===== src/rtl/freq_gen_pkg.sv =====
// freq_gen_pkg: shared constants for the square-wave test source.
// Holds the sel encoding, the FSM state type, the preset half-period
// helpers (derived from the system clock rate) and the fast-output
// threshold used by hf_led.
package freq_gen_pkg;

  // Source select encoding
  localparam logic [1:0] SEL_CUSTOM = 2'b00;
  localparam logic [1:0] SEL_4HZ    = 2'b01;
  localparam logic [1:0] SEL_1KHZ   = 2'b10;
  localparam logic [1:0] SEL_5MHZ   = 2'b11;

  // Preset output frequencies in Hz
  localparam longint unsigned F_4HZ  = 64'd4;
  localparam longint unsigned F_1KHZ = 64'd1_000;
  localparam longint unsigned F_5MHZ = 64'd5_000_000;

  // Half-period at or below this many clk cycles means output >= 1 MHz
  localparam int unsigned HF_THRESH = 25;

  // Power-on custom half-period (1 kHz at 50 MHz)
  localparam int unsigned CUSTOM_RST = 25_000;

  typedef enum logic [1:0] {
    ST_IDLE = 2'd0,
    ST_HIGH = 2'd1,
    ST_LOW  = 2'd2
  } state_t;

  // Half-period in clk cycles for a given output frequency
  function automatic longint unsigned half_for(longint unsigned clk_hz,
                                               longint unsigned out_hz);
    return clk_hz / (64'd2 * out_hz);
  endfunction

  // True when a half-period is representable in a w-bit counter and non-zero
  function automatic bit fits(longint unsigned v, int unsigned w);
    return (v >= 64'd1) && (v <= ((64'd1 << w) - 64'd1));
  endfunction

endpackage


===== src/rtl/freq_gen_div.sv =====
// freq_gen_div: phase counter for freq_gen.
// Latches the half-period of the phase being started and counts clk
// cycles within the phase; bnd flags the last cycle of the phase.
module freq_gen_div
  import freq_gen_pkg::*;
#(
  parameter int DIV_W = 24
) (
  input  logic             clk,
  input  logic             Rst_n,
  input  logic             load,
  input  logic             clr,
  input  logic             run,
  input  logic [DIV_W-1:0] nxt_half,
  output logic [DIV_W-1:0] act_half,
  output logic             bnd
);

  logic [DIV_W-1:0] cnt;

  // Start a phase (load), park the counter (clr) or advance within a phase
  always_ff @(posedge clk or negedge Rst_n) begin
    if (!Rst_n) begin
      cnt      <= '0;
      act_half <= '0;
    end else if (load) begin
      cnt      <= '0;
      act_half <= nxt_half;
    end else if (clr) begin
      cnt <= '0;
    end else if (run) begin
      cnt <= cnt + 1'b1;
    end
  end

  // Full-width compare against the latched half-period
  assign bnd = (cnt == (act_half - 1'b1));

endmodule


===== src/rtl/freq_gen.sv =====
// freq_gen: programmable square-wave test source for the frequency meter.
// Three fixed presets (4 Hz, 1 kHz, 5 MHz) plus a custom half-period loaded
// over a req/ack handshake. A new half-period is only picked up at a phase
// boundary, so the output never produces runt pulses.
// Optional feature macro: FREQ_GEN_DUTY_EN adds div_lo_in / custom_lo so the
// custom LOW phase can differ from the HIGH phase.
module freq_gen
  import freq_gen_pkg::*;
#(
  parameter int              DIV_W  = 24,
  parameter longint unsigned CLK_HZ = 64'd50_000_000
) (
  input  logic             clk,
  input  logic             Rst_n,
  input  logic             enable,
  input  logic [1:0]       sel,
  input  logic [DIV_W-1:0] div_in,
`ifdef FREQ_GEN_DUTY_EN
  input  logic [DIV_W-1:0] div_lo_in,
`endif
  input  logic             load_req,
  output logic             load_ack,
  output logic             clk_out,
  output logic             period_tick,
  output logic             hf_led
);

  localparam longint unsigned P_4HZ  = half_for(CLK_HZ, F_4HZ);
  localparam longint unsigned P_1KHZ = half_for(CLK_HZ, F_1KHZ);
  localparam longint unsigned P_5MHZ = half_for(CLK_HZ, F_5MHZ);

  localparam logic [DIV_W-1:0] H_4HZ    = DIV_W'(P_4HZ);
  localparam logic [DIV_W-1:0] H_1KHZ   = DIV_W'(P_1KHZ);
  localparam logic [DIV_W-1:0] H_5MHZ   = DIV_W'(P_5MHZ);
  localparam logic [DIV_W-1:0] H_RST    = DIV_W'(CUSTOM_RST);
  localparam logic [DIV_W-1:0] H_HF     = DIV_W'(HF_THRESH);
  localparam logic [DIV_W-1:0] H_ONE    = DIV_W'(1);

  // Presets must fit the counter; a bad DIV_W/CLK_HZ pair stops elaboration
  if (!fits(P_4HZ, DIV_W) || !fits(P_1KHZ, DIV_W) || !fits(P_5MHZ, DIV_W))
  begin : g_bad_preset
    $error("freq_gen: preset half-period does not fit in DIV_W bits");
  end

  state_t           state, state_nxt;
  logic [DIV_W-1:0] custom_half;
  logic [DIV_W-1:0] eff_hi, eff_lo;
  logic [DIV_W-1:0] nxt_half;
  logic [DIV_W-1:0] act_half;
  logic             dv_load, dv_clr, dv_run, bnd;

  // Custom half-period capture; a zero request is clamped to 1 cycle
  always_ff @(posedge clk or negedge Rst_n) begin
    if (!Rst_n) begin
      custom_half <= H_RST;
      load_ack    <= 1'b0;
    end else begin
      load_ack <= load_req;
      if (load_req) custom_half <= (div_in == '0) ? H_ONE : div_in;
    end
  end

`ifdef FREQ_GEN_DUTY_EN
  logic [DIV_W-1:0] custom_lo;

  // Custom LOW length, captured on the same handshake as custom_half
  always_ff @(posedge clk or negedge Rst_n) begin
    if (!Rst_n) begin
      custom_lo <= H_RST;
    end else if (load_req) begin
      custom_lo <= (div_lo_in == '0) ? H_ONE : div_lo_in;
    end
  end
`endif

  // Half-period selected by sel for HIGH phases
  always_comb begin
    eff_hi = custom_half;
    case (sel)
      SEL_CUSTOM: eff_hi = custom_half;
      SEL_4HZ:    eff_hi = H_4HZ;
      SEL_1KHZ:   eff_hi = H_1KHZ;
      SEL_5MHZ:   eff_hi = H_5MHZ;
      default:    eff_hi = custom_half;
    endcase
  end

  // LOW phase length: own register in custom duty mode, else same as HIGH
  always_comb begin
`ifdef FREQ_GEN_DUTY_EN
    eff_lo = (sel == SEL_CUSTOM) ? custom_lo : eff_hi;
`else
    eff_lo = eff_hi;
`endif
  end

  freq_gen_div #(
    .DIV_W(DIV_W)
  ) u_div (
    .clk     (clk),
    .Rst_n   (Rst_n),
    .load    (dv_load),
    .clr     (dv_clr),
    .run     (dv_run),
    .nxt_half(nxt_half),
    .act_half(act_half),
    .bnd     (bnd)
  );

  // State register
  always_ff @(posedge clk or negedge Rst_n) begin
    if (!Rst_n) state <= ST_IDLE;
    else        state <= state_nxt;
  end

  // Next-state and phase-counter control
  always_comb begin
    state_nxt = state;
    dv_load   = 1'b0;
    dv_clr    = 1'b0;
    dv_run    = 1'b0;
    nxt_half  = eff_hi;
    case (state)
      ST_IDLE: begin
        dv_clr = 1'b1;
        if (enable) begin
          state_nxt = ST_HIGH;
          dv_load   = 1'b1;
        end
      end
      ST_HIGH: begin
        // A HIGH phase always runs to completion, even if enable drops
        if (bnd) begin
          dv_load   = 1'b1;
          nxt_half  = eff_lo;
          state_nxt = enable ? ST_LOW : ST_IDLE;
        end else begin
          dv_run = 1'b1;
        end
      end
      ST_LOW: begin
        if (!enable) begin
          state_nxt = ST_IDLE;
          dv_clr    = 1'b1;
        end else if (bnd) begin
          state_nxt = ST_HIGH;
          dv_load   = 1'b1;
        end else begin
          dv_run = 1'b1;
        end
      end
      default: begin
        state_nxt = ST_IDLE;
        dv_clr    = 1'b1;
      end
    endcase
  end

  // Registered outputs; tick marks the cycle where clk_out goes 0 -> 1
  always_ff @(posedge clk or negedge Rst_n) begin
    if (!Rst_n) begin
      clk_out     <= 1'b0;
      period_tick <= 1'b0;
      hf_led      <= 1'b0;
    end else begin
      clk_out     <= (state == ST_HIGH);
      period_tick <= (state == ST_HIGH) && !clk_out;
      hf_led      <= (state != ST_IDLE) && (act_half <= H_HF);
    end
  end

endmodule


===== config.mk =====
export PLATFORM = ihp-sg13g2
export DESIGN_NAME = freq_gen
export DESIGN_NICKNAME = d
export VERILOG_FILES = /design/src/rtl/freq_gen_pkg.sv /design/src/rtl/freq_gen_div.sv /design/src/rtl/freq_gen.sv
export SDC_FILE = /design/constraint.sdc
export NUM_CORES = 1
export LEC_CHECK = 0
export ABC_CLOCK_PERIOD_IN_PS = 2500
export BUFFER_PORTS_ARGS = -buffer_cell sg13g2_buf_4
export CORE_ASPECT_RATIO = 1.5
export CORE_UTILIZATION = 40
export CTS_CLUSTER_DIAMETER = 80
export DETAILED_ROUTE_END_ITERATION = 10
export HOLD_SLACK_MARGIN = 0.12
export SLEW_MARGIN = 30
export SYNTH_ARGS = -nofsm -noshare
export SYNTH_HDL_FRONTEND = slang
export SYNTH_SLANG_ARGS = --single-unit

===== constraint.sdc =====
create_clock -name clk -period 2.5 [get_ports clk]
set_input_delay 0.25 -clock clk [delete_from_list [all_inputs] [get_ports clk]]
set_output_delay 0.25 -clock clk [all_outputs]
set_load 0.01 [all_outputs]

After elaboration in Yosys (flattened, before gate mapping)
Cells that the tools add are included.
Word-level totals
  bits of input ports: 30
  bits in writable memories: 0
  ROM bits: 0
  bits in latches: 0
  memories kept: 0
  bits in registers: 78
  logic and storage cells: 49
Operators by class
  div/mod/pow operators: 0
  magnitude comparators: 1
  add/sub/neg operators: 2
  muxes and demuxes: 20
  multipliers: 0
  equal/unequal tests: 9
  shift operators: 0
  bitwise logic cells: 0
  reduce and logical (&&, ||, !) cells: 9
Operators with widths (count)
  $mux 24: 4
  $pmux 24 s4: 1
  $add 24x1->24 const B: 1
  $eq 24x24->1: 1
  $le 24x5->1 const B: 1
  $logic_not 24->1: 1
  $sub 24x1->24 const B: 1
  $mux 2: 5
  $eq 2x2->1 const B: 3
  $mux 1: 6
  $pmux 2 s3: 1
  $eq 2x1->1 const B: 2
  $logic_not 2->1: 2
  $ne 2x2->1 const B: 2
  $pmux 1 s2: 2
  $ne 3x3->1 const B: 1
  $pmux 1 s3: 1
  $reduce_and 3->1: 1
  $reduce_bool 3->1: 1
  $logic_and 1x1->1: 2
  $reduce_bool 2->1: 1
  $logic_not 1->1: 1

Logic depth before layout (Yosys ltp)
  depth in word-level cells: 8
  gate-level depth with buffers: 13

By module
Synthesis repeated with hierarchy kept, for this count alone.
Unflattened totals
  cells, all modules: 447
  area total of the unflattened synthesis: 7758.2 µm²
Modules (own cells, without submodules)
  freq_gen_div: cells an instance 307, instances 1, sequential area each 2351.5 µm², area each 5136.5 µm²
  freq_gen: cells an instance 140, instances 1, sequential area each 1469.7 µm², area each 2621.8 µm²

Worst setup path before layout
Ideal clock, no wire load.
  path type: reg2reg
  from: register u_div.act_half[0]
  to: register u_div.act_half[14]
  arrival: 1.698 ns
  required time: 2.378 ns
  buffers on the path: 5
  period minus slack after synthesis: 1.820 ns
  setup slack: 0.680 ns
  stages on the path, launching flop included: 14
  cells stage by stage: dfrbpq_1 > buf_8 > nor4_2 > and4_1 > buf_8 > a21o_1 > nand3_1 > a221oi_1 > nand4_1 > buf_4 > nand2_2 > buf_8 > buf_16 > mux2_1
On the way
  longest elaborated chain between the ends: 5
RTL lines
  start, declared: RTL line freq_gen_div.sv:15  | output logic [DIV_W-1:0] act_half,
  start signal, assigned: RTL line freq_gen_div.sv:28  | act_half <= nxt_half;
  $sub 24x1->24 *: RTL line freq_gen_div.sv:37  | assign bnd = (cnt == (act_half - 1'b1));
  $eq 24x24->1 *: RTL line freq_gen_div.sv:37
  $mux 1 *: RTL line freq_gen.sv:133, freq_gen.sv:145
  $mux 1: RTL line freq_gen.sv:142  | if (!enable) begin
  $pmux 1 s3 *: RTL line freq_gen.sv:123  | case (state)
Every way passes the cells marked *; elsewhere a longest branch is shown, timed or not.
A chain may end at the register's enable or synchronous reset.

Worst setup path in the final report
  from: register u_div.act_half[5]
  to: register u_div.cnt[10]
On the way
  longest elaborated chain between the ends: 6
  elaborated cells between the ends (all ways): 10
  classes of those cells: 1 x add/sub; 1 x eq/ne; 7 x mux; 1 x reduce/logical
RTL lines
  $sub 24x1->24 *: RTL line freq_gen_div.sv:37
  $eq 24x24->1 *: RTL line freq_gen_div.sv:37
  $mux 1: RTL line freq_gen.sv:133, freq_gen.sv:145
  $mux 1: RTL line freq_gen.sv:142
  $pmux 1 s3 / $pmux 1 s2 (equally long branches): RTL line freq_gen.sv:123
  $reduce_bool 3->1 (no line) / $mux 24 (equally long branches)
  end signal, assigned: RTL line freq_gen_div.sv:32  | cnt <= cnt + 1'b1;
  end, declared: RTL line freq_gen_div.sv:19  | logic [DIV_W-1:0] cnt;
Marked as above.

==> impl_metrics.json <==
{
  "synth.area.top_cells": "dfrbpq_1, mux2_1, buf_8",
  "ant_nets": 0,
  "cp_slowest_cell": "nor4_2",
  "synth.avg_cell_area_sq_um": 18.5,
  "grtUsagemetal2_pct": 17.6,
  "powerDensity_nw_per_um2": 383,
  "yosysSeqAreaShare_pct": 43.9,
  "p_int_mw": 2.99,
  "p_sw_share_pct": 18.8,
  "pwr-share-seq_pct": 51.9,
  "use_metal4_pct": 0.300,
  "cts_inserted_buffers": 17,
  "setup_viol": 0,
  "grt_pass1_vias": 3522,
  "wirelength_um": 14600,
  "wirelength_metal2_um": 8440,
  "synth_warnings": 1,
  "worstMarginPinSlew_ns": 0.498,
  "vias": 3516,
  "crit_type": "flip-flop to flip-flop",
  "core_area_sq_um": 21300,
  "slowest_delay_ns": 0.42,
  "netlist_area_sq_um": 8700,
  "pwr-share-comb_pct": 11.3,
  "grt_util_metal3_pct": 8.23,
  "synth_area_leader_cell": "dfrbpq_1",
  "r2r_cells": 9,
  "end_kind": "flip-flop",
  "wl_metal3_um": 5360,
  "antenna_found_initial": 0,
  "wl_metal4_um": 735,
  "grt_max_degree": 17,
  "die_area_sq_um": 33500,
  "die_w_um": 155,
  "busiest_layer": "Metal2",
  "max-cap-violations": 0,
  "hold_depth": 3,
  "min-delay-start": "div_in[0]",
  "hold_viol_final": 0,
  "required_ns": 2.67,
  "insertedDiodeCount": 0,
  "whs_ns": 0.149,
  "slew_headroom_pct": 80.1,
  "cts_buffer_depth": 2,
  "drv_slew": 0,
  "drcViolationCount": 0,
  "status": "complete, but fails checks",
  "p_leak_nw": 799,
  "path_cells": "nor4_2 -> nand4_1 -> o21ai_1 -> a21oi_1 -> nor4_2 -> nand4_1 -> nor4_2 -> buf_1 -> nor3_2",
  "clk_pin_slew_worst_paths_ns": 0.03,
  "path_buf_inv": 1,
  "drv_fanout": 1,
  "violations": "fanout limit",
  "dp_hpwl_um": 11600,
  "drt_iter0_markers": 210,
  "fp-row-count": 47,
  "fin_tns_setup_ns": 0,
  "postCtsResizedCells": 0,
  "netlist_instances": 471,
  "hold-path-endpoint": "custom_half[0]",
  "yosysUniqueCellTypes": 35,
  "ios": 34,
  "final_nets": 556,
  "io_buffers": 33,
  "clock-root-buffer": "buf_8",
  "place.gp.congestion": 0.515,
  "fmax_mhz": 434,
  "r2r_start": "u_div.act_half[5]",
  "clock-sinks": 78,
  "start_util_pct": 40.8,
  "arrival_ns": 2.47,
  "area_growth_pct": 10.6,
  "drive_gt1_share_pct": 16.0,
  "clock_latency_ns": 0.29,
  "viasPerCell": 6.68,
  "cpMostUsedCell": "nor4_2",
  "htree_levels": 4,
  "routedWlPerCell_um": 27.7,
  "vdd_drop_max_v": 0.00518,
  "clkPwrFrac_pct": 36.7,
  "r2r_end": "u_div.cnt[10]",
  "synth_top_area_share_pct": 43.9,
  "clock_skew_ns": 0.00292,
  "cts_tree": "done",
  "tap_cells": 0,
  "final.period_utilization_pct": 92.2,
  "cp_max_fo": 7,
  "drt_first_pass_iters": 4,
  "die_y_um": 216,
  "rsz0062_at_grt": "false",
  "grt_pass1_wl_um": 23100,
  "p_switching_mw": 0.692,
  "start_kind": "flip-flop",
  "path_delay_family": "simple AND/OR/NAND/NOR gates",
  "synth_fp_nets": 501,
  "overflow": 0,
  "finalCriticalPeriod_ns": 2.30,
  "synth-seq-cells": 78,
  "grt_usage_pct": 6.24,
  "r2r_slack_ns": 0.20,
  "hp-class": "primary input to flip-flop"
}
-- placed cells by master (no fill, tap or decap), drive strengths merged --
master and count:
nand2 21, dfrbpq 78, inv 13, a221oi 5
nor4 21, xor2 22, or4 4, nand3 9
buf 88, a21oi 29, and4 12, nand4 10
nand2b 6, dlygate4sd3 9, nor2b 8, and2 20
a22oi 2, nor2 36, nor3 37, nand3b 4
or2 2, mux2 39, and3 3, a21o 11
or3 1, o21ai 14, xnor2 22
-- kinds of logic (layout without fill, tap and decap cells) --
group	count (synthesis)	after routing	synth area share, %
muxes	39	39	8.13
xor gates and xnor gates	44	44	7.34
AOI/OAI and AO/OA	61	61	7.30
and+or+nand+nor	194	194	23.7
DFF	78	78	43.9
buffers and inverters	55	110	9.59
-- how the worst max path moves through the flow --
stage | startpoint | endpoint | slack (ns) | depth (start not counted)
finish | u_div.act_half[5] | u_div.cnt[10] | 0.20 | 9
global route | u_div.act_half[5] | u_div.act_half[12] | 0.008 | 9
CTS | u_div.act_half[5] | u_div.cnt[8] | 0.22 | 9
detailed placement | u_div.act_half[5] | u_div.cnt[10] | 0.25 | 9
global placement | u_div.act_half[5] | u_div.cnt[8] | 0.31 | 9
floorplan | u_div.act_half[0] | u_div.act_half[14] | 0.68 | 13
-- per-stage QoR --
stage / area, sq um / worst slack (ns) / instances / power, mW / utilization, %
after floorplan: 8700 / 0.680 / 471 / 2.23 / -
after global placement: 8710 / 0.313 / 498 / 2.32 / 40.9
after detailed placement: 8710 / 0.250 / 498 / 2.33 / 40.9
after CTS: 9610 / 0.215 / 525 / 3.71 / 45.1
after global routing: 9620 / 0.00824 / 526 / 3.81 / 45.1
final: 9620 / 0.196 / 526 / 3.69 / 45.1
-- cell usage after synthesis (all sizes together) --
cell type / number
o21ai: 14
a21oi: 29
nand3b: 4
inv: 11
nand3: 9
a21o: 11
and4: 12
nand2b: 6
or2: 2
a221oi: 5
or4: 4
dlygate4sd2: 2
nor4: 21
buf: 42
nand2: 21
and3: 3
xnor2: 22
nor2: 36
xor2: 22
a22oi: 2
mux2: 39
or3: 1
and2: 20
dfrbpq: 78
nand4: 10
nor3: 37
nor2b: 8
-- power groups by stage --
stage / combinational (mW) / sequential [mW] / clock, mW
2_1_floorplan: 0.345 / 1.88 / 0
4_1_cts: 0.414 / 1.92 / 1.38
6_report: 0.418 / 1.91 / 1.35
5_1_grt: 0.454 / 1.93 / 1.43
3_5_place_dp: 0.403 / 1.93 / 0
3_3_place_gp: 0.394 / 1.93 / 0
-- timing repair --
action                                 CTS  global route
hold buffers                             8             1
setup buffers                            0             0
endpoints found under the hold margin    8             1
setup endpoints to repair                0             0
-- area by class of cell --
type / count / area, sq um
sequential: 78 / 3820
timing repair buffer: 80 / 934
clock inverter: 2 / 10.9
inverter: 11 / 59.9
clock buffer: 17 / 749
multi-input combinational: 338 / 4050
fill: 1233 / 11700
-- state kept, by name, indices dropped and copies added (netlist names) --
signal          count
hf_led              1
u_div.cnt          24
custom_half        24
clk_out             1
period_tick         1
u_div.act_half     24
load_ack            1
state               2
-- tightest hold or removal path, stage by stage --
cell,delay (ns)
buf_4,0.06
a21oi_1,0.04
a21oi_1,0.06
-- routing by layer --
layer | share of wire (%) | up-vias
Metal3 | 37 | 97
Metal4 | 5.0 | 5
Metal1 | - | 1827
Metal5 | 0.34 | -
Metal2 | 58 | 1587
Power figures use the tool's default switching activity.
